[src/rtl/bmd_axist_mem_arb_pkg.sv]
// bmd_axist_mem_arb_pkg: shared FSM encoding and widths for the BMD register-file arbiter
package bmd_axist_mem_arb_pkg;
    typedef enum logic [5:0] {
        IDLE     = 6'b000001,
        RD_SETUP = 6'b000010,
        RD_CAP   = 6'b000100,
        WR_ISSUE = 6'b001000,
        WR_WAIT  = 6'b010000,
        DONE     = 6'b100000
    } state_t;
    localparam int MEM_WR_BE_W   = 8;
    localparam int RD_PIPE_DEPTH = 2;
endpackage

[src/rtl/bmd_axist_rr_arb2.sv]
// bmd_axist_rr_arb2: 2-way round-robin grant, fixed port-0 priority under BMD_MEM_ARB_FIXED_PRIO_EN
module bmd_axist_rr_arb2 (
    input  logic       clk,
    input  logic       rst_n,
    input  logic [1:0] req,
    input  logic       advance,
    output logic [1:0] gnt
);
`ifdef BMD_MEM_ARB_FIXED_PRIO_EN
    logic unused_rr;
    assign unused_rr = &{clk, rst_n, advance};
    always_comb gnt = req[0] ? 2'b01 : {req[1], 1'b0};
`else
    logic rr_ptr;
    always_comb gnt = (&req) ? (rr_ptr ? 2'b10 : 2'b01) : req;
    // pointer moves to whichever index lost (or was idle) on this grant
    always_ff @(posedge clk) begin
        if (!rst_n) rr_ptr <= 1'b0;
        else if (advance) rr_ptr <= gnt[0];
    end
`endif
endmodule

[src/rtl/bmd_axist_ep_mem_arb.sv]
// bmd_axist_ep_mem_arb: two-port sequencer for the BMD register file; BMD_MEM_ARB_FIXED_PRIO_EN selects fixed priority
module bmd_axist_ep_mem_arb
    import bmd_axist_mem_arb_pkg::*;
#(
    parameter int ADDR_W     = 7,
    parameter int WR_TIMEOUT = 64,
    parameter int TO_CNT_W   = 8
) (
    input  logic                   clk,
    input  logic                   rst_n,
    input  logic                   req0_valid,
    input  logic                   req0_we,
    input  logic [ADDR_W-1:0]      req0_addr,
    input  logic [3:0]             req0_be,
    input  logic [31:0]            req0_wdata,
    output logic                   req0_done,
    output logic [31:0]            req0_rdata,
    input  logic                   req1_valid,
    input  logic                   req1_we,
    input  logic [ADDR_W-1:0]      req1_addr,
    input  logic [3:0]             req1_be,
    input  logic [31:0]            req1_wdata,
    output logic                   req1_done,
    output logic [31:0]            req1_rdata,
    output logic [ADDR_W-1:0]      mem_addr_o,
    output logic [3:0]             mem_rd_be_o,
    output logic [MEM_WR_BE_W-1:0] mem_wr_be_o,
    output logic [31:0]            mem_wr_data_o,
    output logic                   mem_wr_en_o,
    input  logic [31:0]            mem_rd_data_i,
    input  logic                   mem_wr_busy_i,
    output logic                   arb_busy_o,
    output logic                   arb_owner_o,
    output logic                   wr_timeout_o
);
    state_t              state, state_nx;
    logic [1:0]          gnt;
    logic                grant, sel, sel_we, to_hit, done;
    logic [ADDR_W-1:0]   sel_addr;
    logic [3:0]          sel_be;
    logic [31:0]         sel_wdata;
    logic [TO_CNT_W-1:0] to_cnt;

    assign grant     = (state == IDLE) && (req0_valid || req1_valid);
    assign sel       = gnt[1];
    assign sel_we    = sel ? req1_we : req0_we;
    assign sel_addr  = sel ? req1_addr : req0_addr;
    assign sel_be    = sel ? req1_be : req0_be;
    assign sel_wdata = sel ? req1_wdata : req0_wdata;
    assign to_hit    = to_cnt == TO_CNT_W'(WR_TIMEOUT - 1);

    bmd_axist_rr_arb2 u_arb (
        .clk     (clk),
        .rst_n   (rst_n),
        .req     ({req1_valid, req0_valid}),
        .advance (grant),
        .gnt     (gnt)
    );

    always_comb begin
        state_nx = state;
        case (state)
            IDLE:     state_nx = grant ? (sel_we ? WR_ISSUE : RD_SETUP) : IDLE;
            RD_SETUP: state_nx = RD_CAP;
            RD_CAP:   state_nx = DONE;
            WR_ISSUE: state_nx = WR_WAIT;
            WR_WAIT:  state_nx = (!mem_wr_busy_i || to_hit) ? DONE : WR_WAIT;
            default:  state_nx = IDLE;
        endcase
    end

    // strobes are gated by rst_n so an in-flight access is dropped in the reset cycle itself
    assign done        = (state == DONE) && rst_n;
    assign req0_done   = done && !arb_owner_o;
    assign req1_done   = done && arb_owner_o;
    assign mem_wr_en_o = (state == WR_ISSUE) && rst_n;
    assign arb_busy_o  = state != IDLE;

    always_ff @(posedge clk) begin
        if (!rst_n) begin
            state         <= IDLE;
            arb_owner_o   <= 1'b0;
            mem_addr_o    <= '0;
            mem_rd_be_o   <= '0;
            mem_wr_be_o   <= '0;
            mem_wr_data_o <= '0;
            req0_rdata    <= '0;
            req1_rdata    <= '0;
            to_cnt        <= '0;
            wr_timeout_o  <= 1'b0;
        end else begin
            state <= state_nx;
            if (grant) begin
                arb_owner_o   <= sel;
                mem_addr_o    <= sel_addr;
                mem_rd_be_o   <= sel_we ? 4'h0 : sel_be;
                mem_wr_be_o   <= {{(MEM_WR_BE_W-4){1'b0}}, sel_we ? sel_be : 4'h0};
                mem_wr_data_o <= sel_wdata;
            end
            if (state == DONE) begin
                mem_rd_be_o <= '0;
                mem_wr_be_o <= '0;
            end
            if (state == RD_CAP && !arb_owner_o) req0_rdata <= mem_rd_data_i;
            if (state == RD_CAP && arb_owner_o) req1_rdata <= mem_rd_data_i;
            to_cnt <= (state == WR_WAIT) ? to_cnt + 1'b1 : '0;
            if (state == WR_WAIT && mem_wr_busy_i && to_hit) wr_timeout_o <= 1'b1;
        end
    end
endmodule

[config.mk]
export PLATFORM = asap7
export DESIGN_NAME = bmd_axist_ep_mem_arb
export DESIGN_NICKNAME = d
export VERILOG_FILES = /design/src/rtl/bmd_axist_mem_arb_pkg.sv /design/src/rtl/bmd_axist_rr_arb2.sv /design/src/rtl/bmd_axist_ep_mem_arb.sv
export SDC_FILE = /design/constraint.sdc
export NUM_CORES = 1
export LEC_CHECK = 0
export ABC_AREA = 1
export BUFFER_PORTS_ARGS = -buffer_cell BUFx2_ASAP7_75t_R
export CELL_PAD_IN_SITES_DETAIL_PLACEMENT = 0
export CELL_PAD_IN_SITES_GLOBAL_PLACEMENT = 1
export CORE_UTILIZATION = 42
export CORNER = WC
export DETAILED_ROUTE_END_ITERATION = 7
export GPL_TIMING_DRIVEN = 0
export PLACE_DENSITY_LB_ADDON = 0.1
export SLEW_MARGIN = 25
export SYNTH_ARGS = -nofsm -noshare
export SYNTH_HDL_FRONTEND = slang
export SYNTH_SLANG_ARGS = --single-unit
export TNS_END_PERCENT = 30
[constraint.sdc]
# times in ps, capacitances in fF
create_clock -name clk -period 609 [get_ports clk]
set_input_delay 121.8 -clock clk [delete_from_list [all_inputs] [get_ports clk]]
set_output_delay 121.8 -clock clk [all_outputs]
set_load 5 [all_outputs]
==> key figures, run 1 <==
Setup path
  – Cell family with the largest share of critical-path delay: simple AND/OR/NAND/NOR gates
  – CP Buf/Inv Count: 2
  – Setup crit start kind: register
  – Register-to-Register Path Depth: 7
  – End point of the critical path: arb_busy_o
  – CP Class: register to primary output
  – Arrival time worst endpoint: 453 ps
  – R2R Setup Slk: slightly above 200 ps
  – Reg-to-Reg End: mem_wr_data_o[20]
  – CP max FO: 10
  – Crit path largest cell delay: between 100 and 150 ps
  – Worst r2r src: state[4]
  – Crit. Startpoint: state[4]
  – Critical path, cell by cell: NAND2x2 > NOR2x1 > NAND2x1 > BUFx3 > BUFx2
  – Required @ worst endpoint: just under 500 ps
  – Critical Path End Type: primary output
  – WP depth: 5
  – Worst path slowest cell: DFFHQNx1

Synthesis
  – Top cells by area, synth: DFFHQNx1, OAI21x1, AOI21x1, INVx1, NAND2x1
  – Area leader, netlist: DFFHQNx1
  – Yosys top cell area share: 39.34%
  – Synth warn: 1
  – Syn Area/Cell: ~0.12 um^2
  – Gate count after technology mapping: about 790
  – Yosys reg bits: roughly 130
  – Cell Area, Synth: ~95 um^2
  – Seq/Total Area, Yosys: between 30% and 40%
  – Synth cell types: 22

Drt
  – Vias: ~7,000
  – Pre-antenna DRT Iters: 3
  – Final wirelength: roughly 2100 um
  – Routed wire length per instance: 1.786 um
  – Detail Route Antenna Nets: 0
  – Initial drt markers: 66
  – Post-route DRC: 0
  – Vias/cell: about 6

GRT
  – Gr busiest metal: M2
  – M3 usage: between 10% and 20%
  – GRT Util Overall: approximately 9.0%
  – Global route overflow: 0
  – Largest net degree at the start of global routing: 17
  – M4 Usage GRT: 5.931%
  – GR Layer Usage M2: slightly below 20%
  – Global-route wire length before repair: between 3000 and 4000 um
  – Vias in the first global route: roughly 6,700

Layout
  – Area growth, synth to finish: 27.75%
  – Fill count: roughly 1,300
  – Ant diodes: 0
  – Share of cells above drive strength 1: between 30% and 40%
  – Area of the multi-input gates: between 40 and 50 um^2
  – Seq. cell area: 37.32 um^2
  – Nets: around 1,200

STA
  – RSZ-0062 raised after global routing: no
  – Worst slew pin tran: roughly 130 ps
  – Worst slew margin: about three fifths
  – Tmin final: around 570 ps
  – Max Clk Rate: 1740 MHz
  – Final hold violations: 0
  – Endpoints failing setup: 0
  – Slew Limit Fails: 0
  – Clock Skews: about 8.1 ps
  – Final period utilization: 94.36%
  – Fin Setup TNS: 0 ps

CTS
  – Max Buffers Root-to-Sink: 2
  – CTS sink cnt: approximately 130
  – H-Tree Depth: 4
  – Clk pin slew, worst setup/hold paths: 23 ps
  – CTS tree: built
  – Buffer count from post-CTS setup fixing: 0
  – Worst-skew pair later-pin latency: approximately 120 ps
  – CTS buffer count: 17
  – Root buffer cell: BUFx4
  – Post-CTS Hold Fix Bufs: 0

Min path
  – Hold Crit Class: primary input to register

Power
  – Sequential Power Share: 36.8%
  – Sw frac: about a third
  – Switching Power: approximately 200 uW
  – Pwr Density: approximately 5100 nW/um^2
  – Clock share of power: between 30% and 40%
  – VDD IR max: 0.001647 V
  – Logic pwr share: roughly 28%
  – Total Power: around 620 uW
  – Static leakage: around 1.5 uW
  – Int Pwr: around 420 uW

Run status
  – Status: completed

Die
  – Core area: between 200 and 250 um^2
  – Rows: 55
  – Die Span Y: approximately 17 um
  – Die Area: between 200 and 300 um^2
  – Initial Utilization: 42.72%
  – Die X: about 17 um
  – Ports: approximately 250

Place
  – Placer Congestion: around 0.54
  – I/O Buffers: about 240
  – DP HPWL: roughly 1700 um

Flow run
  – Maxcap violations: 0
[final cells by class]
class	instances	area share [%]
timing repair buffer	239	14.37
clock inverter	8	0.6495
buffer	49	3.320
clock buffer	22	3.933
tap	110	2.646
inverter	207	7.469
multi-input combinational	404	36.67
tie	4	0.1443
sequential	128	30.79
[flip-flops by register name, summed over array words and instances, names as in the netlist]
register / count
mem_addr_o: 7
mem_wr_be_o: 4
mem_rd_be_o: 4
req0_rdata: 32
u_arb.rr_ptr: 1
mem_wr_data_o: 32
req1_rdata: 32
wr_timeout_o: 1
to_cnt: 8
state: 6
arb_owner_o: 1
[routing by layer]
metal	wire length, um	vias to the layer above	part of all wire, %
M6	0	0	0
M3	879	370	42
M5	105	0	5.0
M1	-	2943	-
M7	0	-	0
M2	810	3411	39
M4	295	127	14
[stage by stage]
step,util (%),hold slack [ps],area (um^2),std cells,setup WS [ps]
6_report,54.57,36.17,121.2,1171,34.35
5_1_grt,54.57,29.15,121.2,1171,10.38
4_1_cts,54.57,33.10,121.2,1171,10.20
3_5_place_dp,52.06,93.31,115.6,1141,131.4
3_3_place_gp,52.06,92.68,115.6,1141,130.8
2_1_floorplan,-,93.87,95.02,792,182.7
[placed cells by master (no fill, tap or decap)]
cell type,instances
INVx3,2
OAI21x1,121
BUFx4f,2
XOR2x2,1
TIELOx1,4
INVx1,207
AND3x1,8
BUFx2,271
INVx6,2
OR2x2,2
NAND3x1,16
NAND2x1,66
BUFx10,18
BUFx6f,3
AND4x1,2
NOR2x2,4
NOR2x1,19
OA21x2,40
BUFx4,1
AOI21x1,114
DFFHQNx1,128
BUFx24,2
NAND2x2,3
INVx5,4
OR3x1,2
AND2x2,5
AO21x1,1
BUFx3,13
[worst min-delay path, delay by kind of cell]
kind	cells	cell delay (ps)
compound gates	1	17
buf+inv	2	40
[cells by family (layout without fill, tap and decap cells)]
family | count (synthesis) | after routing | synth area share [%]
buffers and inverters | 256 | 525 | 13.77
and+or+nand+nor | 127 | 127 | 13.40
xor gates and xnor gates | 1 | 1 | 0.1690
DFF | 128 | 128 | 39.34
AOI/OAI and AO/OA | 276 | 276 | 33.28
other | 1 | 4 | 0.04610
[worst min path at each step]
| stage | startpoint | to | cells past startpoint |
|---|---|---|---|
| floorplan | to_cnt[1] | to_cnt[1] | 2 |
| global placement | mem_wr_be_o[1] | mem_wr_be_o[1] | 3 |
| detailed placement | mem_wr_be_o[1] | mem_wr_be_o[1] | 3 |
| CTS | mem_rd_data_i[14] | req1_rdata[14] | 3 |
| global route | mem_rd_data_i[1] | req1_rdata[1] | 3 |
| finish | mem_rd_data_i[5] | req1_rdata[5] | 3 |
[synthesized netlist by cell type (all sizes together)]
| cell | count |
|---|---|
| OR2 | 2 |
| NOR2 | 23 |
| BUF | 49 |
| OA21 | 40 |
| TIELO | 1 |
| AND4 | 2 |
| OR3 | 2 |
| AO21 | 1 |
| AND3 | 8 |
| AND2 | 5 |
| XOR2 | 1 |
| INV | 207 |
| AOI21 | 114 |
| NAND2 | 69 |
| OAI21 | 121 |
| DFFHQN | 128 |
| NAND3 | 16 |
[power groups by stage]
stage | Clock, uW | Sequential, uW | Combinational [uW]
floorplan | 0 | 236 | 133
global placement | 0 | 236 | 175
detailed placement | 0 | 236 | 175
CTS | 223 | 230 | 176
global route | 230 | 230 | 183
finish | 220 | 230 | 173
[timing repair]
action | in CTS | in global routing
gates resized for setup | 0 | 1
hold endpoints to repair | 0 | 0
setup endpoints to repair | 0 | 1
Power figures use the tool's default switching activity.
==> inputs of run 2 (changes only) <==
- CTS_CLUSTER_SIZE: default -> 8
- clock period: 609 -> 733 ps (I/O delays scaled with it)
==> run 2 against run 1 <==
  * Count of clock-buffer cells in the layout is the same
  * Total power fell by 17%
  * Largest power group unchanged
  * Clock skew hardly changed
  * Worst setup slack better by 82 ps
  * Clock power fell by 17%
  * Highest routed layer unchanged
  * Routed wire length unchanged
  * Cell count unchanged
  * Critical path depth unchanged
  * Combinational power decreased by 17%
  * Design area about the same
  * Core utilization about the same
==> key figures, run 2 (synthesized netlist as in run 1, its figures left out) <==
Setup path
  – Critical Path End Type: primary output
  – Crit. Startpoint: state[4]
  – Cell family with the largest share of critical-path delay: buffers and inverters
  – CP Buf/Inv Count: 2 (unchanged)
  – CP Class: register to primary output
  – Required @ worst endpoint: 586 ps (+99 ps)
  – CP max FO: 10 (unchanged)
  – Setup crit start kind: register
  – Arrival time worst endpoint: 470 ps (+17 ps)
  – Worst r2r src: state[4]
  – Critical path, cell by cell: NAND2x2 > NOR2x1 > NAND2x1 > BUFx2 > BUFx2
  – Worst path slowest cell: DFFHQNx1
  – Most frequent CP cell: BUFx2
  – Crit path largest cell delay: 101 ps (about the same)

Die
  – Initial Utilization: 42.72% (unchanged)
  – Rows: 55 (unchanged)
  – Die X: 17.03 um (unchanged)
  – Die Span Y: 17.03 um (unchanged)
  – Core area: 222.1 um^2 (unchanged)
  – Die Area: 290.0 um^2 (unchanged)
  – Ports: 246 (unchanged)

CTS
  – Worst-skew pair later-pin latency: 122 ps (about the same)
  – H-Tree Depth: 4 (unchanged)
  – CTS tree: built
  – Buffer count from post-CTS setup fixing: 0 (unchanged)
  – Cts repair resizes: 0 (unchanged)
  – Root buffer cell: BUFx4
  – Max Buffers Root-to-Sink: 2 (unchanged)
  – Clk pin slew, worst setup/hold paths: 23 ps (about the same)
  – Post-CTS Hold Fix Bufs: 0 (unchanged)
  – CTS buffer count: 17 (unchanged)
  – CTS sink cnt: 128 (unchanged)

Drt
  – Final wirelength: 2091 um (unchanged)
  – Pre-antenna DRT Iters: 3 (unchanged)
  – Routed wire length per instance: 1.786 um (unchanged)
  – Post-route DRC: 0 (unchanged)
  – M3 routed WL: 877 um (-0.23%)
  – Detail Route Antenna Nets: 0 (unchanged)
  – Initial drt markers: 65 (-1.5%)
  – DRT M2 WL: 810 um (unchanged)
  – Highest metal used: M5
  – Vias: 6,857 (+0.088%)
  – Routed wire length on M4: 297 um (+0.68%)
  – Vias/cell: 5.856 (about the same)

STA
  – Fin Setup TNS: 0 ps (unchanged)
  – Clock Skews: 8.053 ps (-0.005090 ps)
  – RSZ-0062 raised after global routing: no
  – Worst slew margin: 58.94% (-0.32 points)
  – Endpoints failing setup: 0 (unchanged)
  – Final period utilization: 84.14%
  – Tmin final: a little over 600 ps
  – Max Clk Rate: between 1500 and 2000 MHz
  – Slew Limit Fails: 0 (unchanged)
  – Final hold violations: 0 (unchanged)
  – Worst slew pin tran: 131.4 ps (+1.022 ps)

GRT
  – Global route overflow: 0 (unchanged)
  – Vias in the first global route: 6,703 (unchanged)
  – GRT Util Overall: 8.998% (unchanged)
  – Largest net degree at the start of global routing: 17 (unchanged)
  – Global-route wire length before repair: 3279 um (unchanged)

Power
  – Clock share of power: 35.4% (about the same)
  – Pwr Density: 4275 nW/um^2 (-17%)
  – Logic pwr share: 27.8% (about the same)
  – Sw frac: 32.48% (about the same)
  – Static leakage: 1.496 uW (about the same)
  – Sequential Power Share: 36.8% (about the same)
  – Int Pwr: 348.4 uW (-17%)
  – VDD IR max: 0.001369 V (-17%)
  – Switching Power: 168.3 uW (-17%)

Min path
  – Hold_sp: mem_rd_data_i[5]
  – Hold Crit Class: primary input to register

Layout
  – Biggest regs: mem_wr_data_o: 32 flops, req0_rdata: 32 flops, req1_rdata: 32 flops
  – Area growth, synth to finish: 27.74% (about the same)
  – Nets: 1,175 (unchanged)
  – Ant diodes: 0 (unchanged)
  – Fin cells: 1,171 (unchanged)
  – Share of cells above drive strength 1: 35.16% (unchanged)
  – Most frequent cells in the layout: BUFx2, INVx1, DFFHQNx1, OAI21x1, AOI21x1
  – Final Cell Area: 121.2 um^2 (about the same)
  – Fill count: 1,304 (+0.077%)
  – Most common cell after layout, fill and taps aside: BUFx2

Place
  – I/O Buffers: 239 (unchanged)
  – Placed inst area: 115.6 um^2 (unchanged)
  – DP HPWL: 1685 um (unchanged)
  – Placer Congestion: 0.5448 (unchanged)
  – Placed cell count: 1,141 (unchanged)

Flow run
  – Maxcap violations: 0 (unchanged)

Run status
  – Status: completed
-- run 2: cell types whose count changed in the layout (fill, tap and decap cells not counted) --
cell   change
BUFx2      +1
BUFx3      -1
-- run 2: cell type report --
class	count	area, um^2	share of cell area, %
multi-input combinational	404	44.45	36.68
buffer	49	4.010	3.308
tie	4	0.1750	0.1444
tap	110	3.208	2.646
sequential	128	37.32	30.80
clock buffer	22	4.768	3.934
clock inverter	8	0.7873	0.6496
timing repair buffer	239	17.42	14.38
inverter	207	9.054	7.470
-- run 2: worst paths after layout --
kind | endpoint | slack [ps] | cells after the start
setup / recovery | arb_busy_o | 116 | 5
hold / removal | req1_rdata[5] | 61 | 3
setup reg to reg | mem_wr_data_o[20] | 329 | 7
hold reg to reg | mem_wr_be_o[1] | 94 | 3
-- run 2: metrics by stage --
step                util, %  setup WS, ps  hold WS [ps]  total power [uW]
global route          54.57         89.00         53.95             534.8
global placement      52.06         205.2         92.68             342.1
floorplan                 -         257.1         93.87             306.7
finish                54.57         116.3         60.98             518.2
CTS                   54.57         109.4         57.90             522.2
detailed placement    52.06         205.8         93.31             342.1
-- run 2: layer usage --
| metal | GRT usage (%) | vias up |
|---|---|---|
| M7 | 0 | - |
| M2 | 19.61 | 3414 |
| M5 | 3.419 | 0 |
| M3 | 15.77 | 373 |
| M4 | 5.931 | 127 |
| M6 | 0 | 0 |
| M1 | - | 2943 |
-- run 2: power groups by stage --
stage	combinational [uW]	sequential (uW)	clock [uW]
after floorplan	111	196	0
after global placement	146	196	0
after detailed placement	146	197	0
after CTS	146	191	185
after global routing	152	191	191
final	144	191	183
-- run 2: worst reg2reg max path: stages, from the launching register on --
cell and delay [ps]:
DFFHQNx1 101, NAND2x2 35, NOR2x1 37, NAND2x1 44, NOR2x2 46, BUFx6f 52, BUFx6f 41, AOI21x1 22
==> inputs of run 3 (changes only) <==
- CORE_UTILIZATION: 42 -> 35
- clock period: 733 -> 540 ps (I/O delays scaled with it)
==> run 3 against run 2 <==
  * Global-route usage decreased by 1.1 points
  * Critical path depth unchanged
  * Clock power increased by 45%
  * Sequential power increased by 36%
  * Sequential cell count unchanged
  * Via count increased by 0.47%
  * Worst setup slack got worse by 97 ps
  * Critical endpoint is now req0_done
==> key figures, run 3 (synthesized netlist as in run 1, its figures left out) <==
STA
  – Worst slew margin: 60.40% (+1.5 points)
  – Final period utilization: between 90 and 100%
  – Max Clk Rate: around 1900 MHz
  – Worst slew pin tran: 126.7 ps (-4.643 ps)
  – Clock Skews: 7.864 ps (-0.1893 ps)
  – Slew Limit Fails: 0 (unchanged)
  – RSZ-0062 raised after global routing: no
  – Fin Setup TNS: 0 ps (unchanged)
  – Final hold violations: 0 (unchanged)
  – Endpoints failing setup: 0 (unchanged)
  – Tmin final: ~520 ps

GRT
  – GR Layer Usage M2: 17.16% (-2.5 points)
  – Global-route wire length before repair: 3412 um (+4.1%)
  – Vias in the first global route: 6,720 (+0.25%)
  – Largest net degree at the start of global routing: 17 (unchanged)
  – GRT Util Overall: 7.919% (-1.1 points)
  – M3 usage: 13.70% (-2.1 points)
  – M4 Usage GRT: 5.943% (+0.012 points)
  – Gr busiest metal: M2
  – Global route overflow: 0 (unchanged)

Drt
  – Vias/cell: 5.814 (-0.72%)
  – Post-route DRC: 0 (unchanged)
  – Routed wire length per instance: 1.849 um (+3.5%)
  – Vias: 6,889 (+0.47%)
  – Pre-antenna DRT Iters: 2 (-1)
  – Final wirelength: 2191 um (+4.8%)
  – Initial drt markers: 87 (+34%)
  – Detail Route Antenna Nets: 0 (unchanged)

Flow run
  – Maxcap violations: 0 (unchanged)

Setup path
  – Crit path largest cell delay: 93 ps (-8 ps)
  – CP Class: register to primary output
  – Setup crit start kind: register
  – Arrival time worst endpoint: 413 ps (-57 ps)
  – CP max FO: 4 (-6)
  – Critical Path End Type: primary output
  – Worst path slowest cell: DFFHQNx1
  – Worst r2r src: state[4]
  – CP Buf/Inv Count: 2 (unchanged)
  – Cell family with the largest share of critical-path delay: simple AND/OR/NAND/NOR gates
  – Most frequent CP cell: BUFx2
  – Required @ worst endpoint: 432 ps (-154 ps)
  – Crit. Startpoint: state[2]
  – Critical path, cell by cell: NAND2x1 > BUFx2 > NOR2x1 > AND4x1 > BUFx2

CTS
  – CTS sink cnt: 128 (unchanged)
  – Clk pin slew, worst setup/hold paths: 23 ps (about the same)
  – Max Buffers Root-to-Sink: 2 (unchanged)
  – Post-CTS Hold Fix Bufs: 0 (unchanged)
  – CTS tree: built
  – H-Tree Depth: 4 (unchanged)
  – Root buffer cell: BUFx4
  – CTS buffer count: 17 (unchanged)
  – Worst-skew pair later-pin latency: 123 ps (about the same)

Power
  – Static leakage: 1.517 uW (+1.4%)
  – Sw frac: 31.73% (-0.76 points)
  – VDD IR max: 0.002077 V (+52%)
  – Logic pwr share: 27.4% (-0.4 points)
  – Pwr Density: 5902 nW/um^2 (+38%)
  – Int Pwr: 491.8 uW (+41%)
  – Switching Power: 229.2 uW (+36%)
  – Sequential Power Share: 35.8% (-1.0 points)
  – Clock share of power: 36.8% (+1.4 points)

Layout
  – Fin cells: 1,185 (+1.2%)
  – Most frequent cells in the layout: BUFx2, INVx1, DFFHQNx1, OAI21x1, AOI21x1
  – Area growth, synth to finish: 29.01%
  – Biggest regs: mem_wr_data_o: 32 flops, req0_rdata: 32 flops, req1_rdata: 32 flops
  – Fill count: 1,488 (+14%)
  – Nets: 1,179 (+0.34%)
  – Share of cells above drive strength 1: 35.59% (+0.43 points)
  – Ant diodes: 0 (unchanged)
  – Most common cell after layout, fill and taps aside: BUFx2

Place
  – I/O Buffers: 239 (unchanged)
  – DP HPWL: 1786 um (+6.0%)
  – Placer Congestion: 0.5258 (-3.5%)
  – Placed cell count: 1,151 (+0.88%)

Die
  – Die X: 18.47 um (+8.4%)
  – Initial Utilization: 35.68% (-7.0 points)
  – Die Area: 341.0 um^2 (+18%)
  – Ports: 246 (unchanged)
  – Die Span Y: 18.47 um (+8.4%)
  – Core area: 265.9 um^2 (+20%)
  – Rows: 60 (+9.1%)

Min path
  – Hold_sp: mem_rd_data_i[4]
  – Hold Crit Class: primary input to register

Run status
  – Status: completed
-- run 3: cell types whose count changed in the layout (fill, tap and decap cells not counted), sizes merged --
| cell | delta |
|---|---|
| INV | -1 |
| BUF | +5 |
-- run 3: repair_timing --
| item | CTS | global route |
|---|---|---|
| gates resized for setup | 4 | 2 |
| setup buffers | 2 | 2 |
| pin swaps | 3 | 1 |
| endpoints found under the setup margin | 1 | 2 |
-- run 3: tightest hold or removal path: stages --
cell,delay [ps]
BUFx2,23
INVx1,18
AOI21x1,17
-- run 3: worst paths after layout --
| check | end | slack [ps] | depth (start not counted) |
|---|---|---|---|
| worst min register to register | mem_rd_be_o[1] | 94 | 3 |
| worst max register to register | req0_rdata[30] | 139 | 6 |
| worst max-delay path | req0_done | 19 | 5 |
| worst min-delay path | req0_rdata[4] | 22 | 3 |
-- run 3: metal layers --
| layer | share of wire [%] | vias up | wire (um) |
|---|---|---|---|
| M3 | 42 | 370 | 926 |
| M7 | 0 | - | 0 |
| M5 | 4.4 | 0 | 97 |
| M1 | - | 2951 | - |
| M4 | 14 | 122 | 304 |
| M2 | 39 | 3446 | 863 |
| M6 | 0 | 0 | 0 |
-- run 3: final cells by class --
type	instances	area, um^2	area share (%)
tap	120	3.499	2.858
timing repair buffer	243	17.73	14.48
clock inverter	7	0.6853	0.5598
clock buffer	23	5.293	4.323
tie	4	0.1750	0.1429
buffer	49	4.082	3.335
multi-input combinational	404	44.57	36.41
sequential	128	37.32	30.49
inverter	207	9.054	7.396
-- run 3: power by group through the flow --
stage / clock, uW / combinational (uW) / sequential (uW)
finish: 266 / 198 / 259
CTS: 270 / 200 / 259
floorplan: 0 / 150 / 266
global route: 277 / 209 / 260
detailed placement: 0 / 198 / 267
global placement: 0 / 198 / 267
-- run 3: metrics by stage --
stage	total power [uW]	utilization, %	area (um^2)	setup slack, ps	hold slack [ps]
final	722.5	46.03	122.4	18.94	22.16
after global routing	745.8	46.03	122.4	0.8616	15.72
after detailed placement	464.9	43.60	115.9	85.77	94.08
after floorplan	416.0	-	95.02	141.3	93.87
after CTS	729.5	45.96	122.2	1.427	16.92
after global placement	465.0	43.60	115.9	82.91	93.49
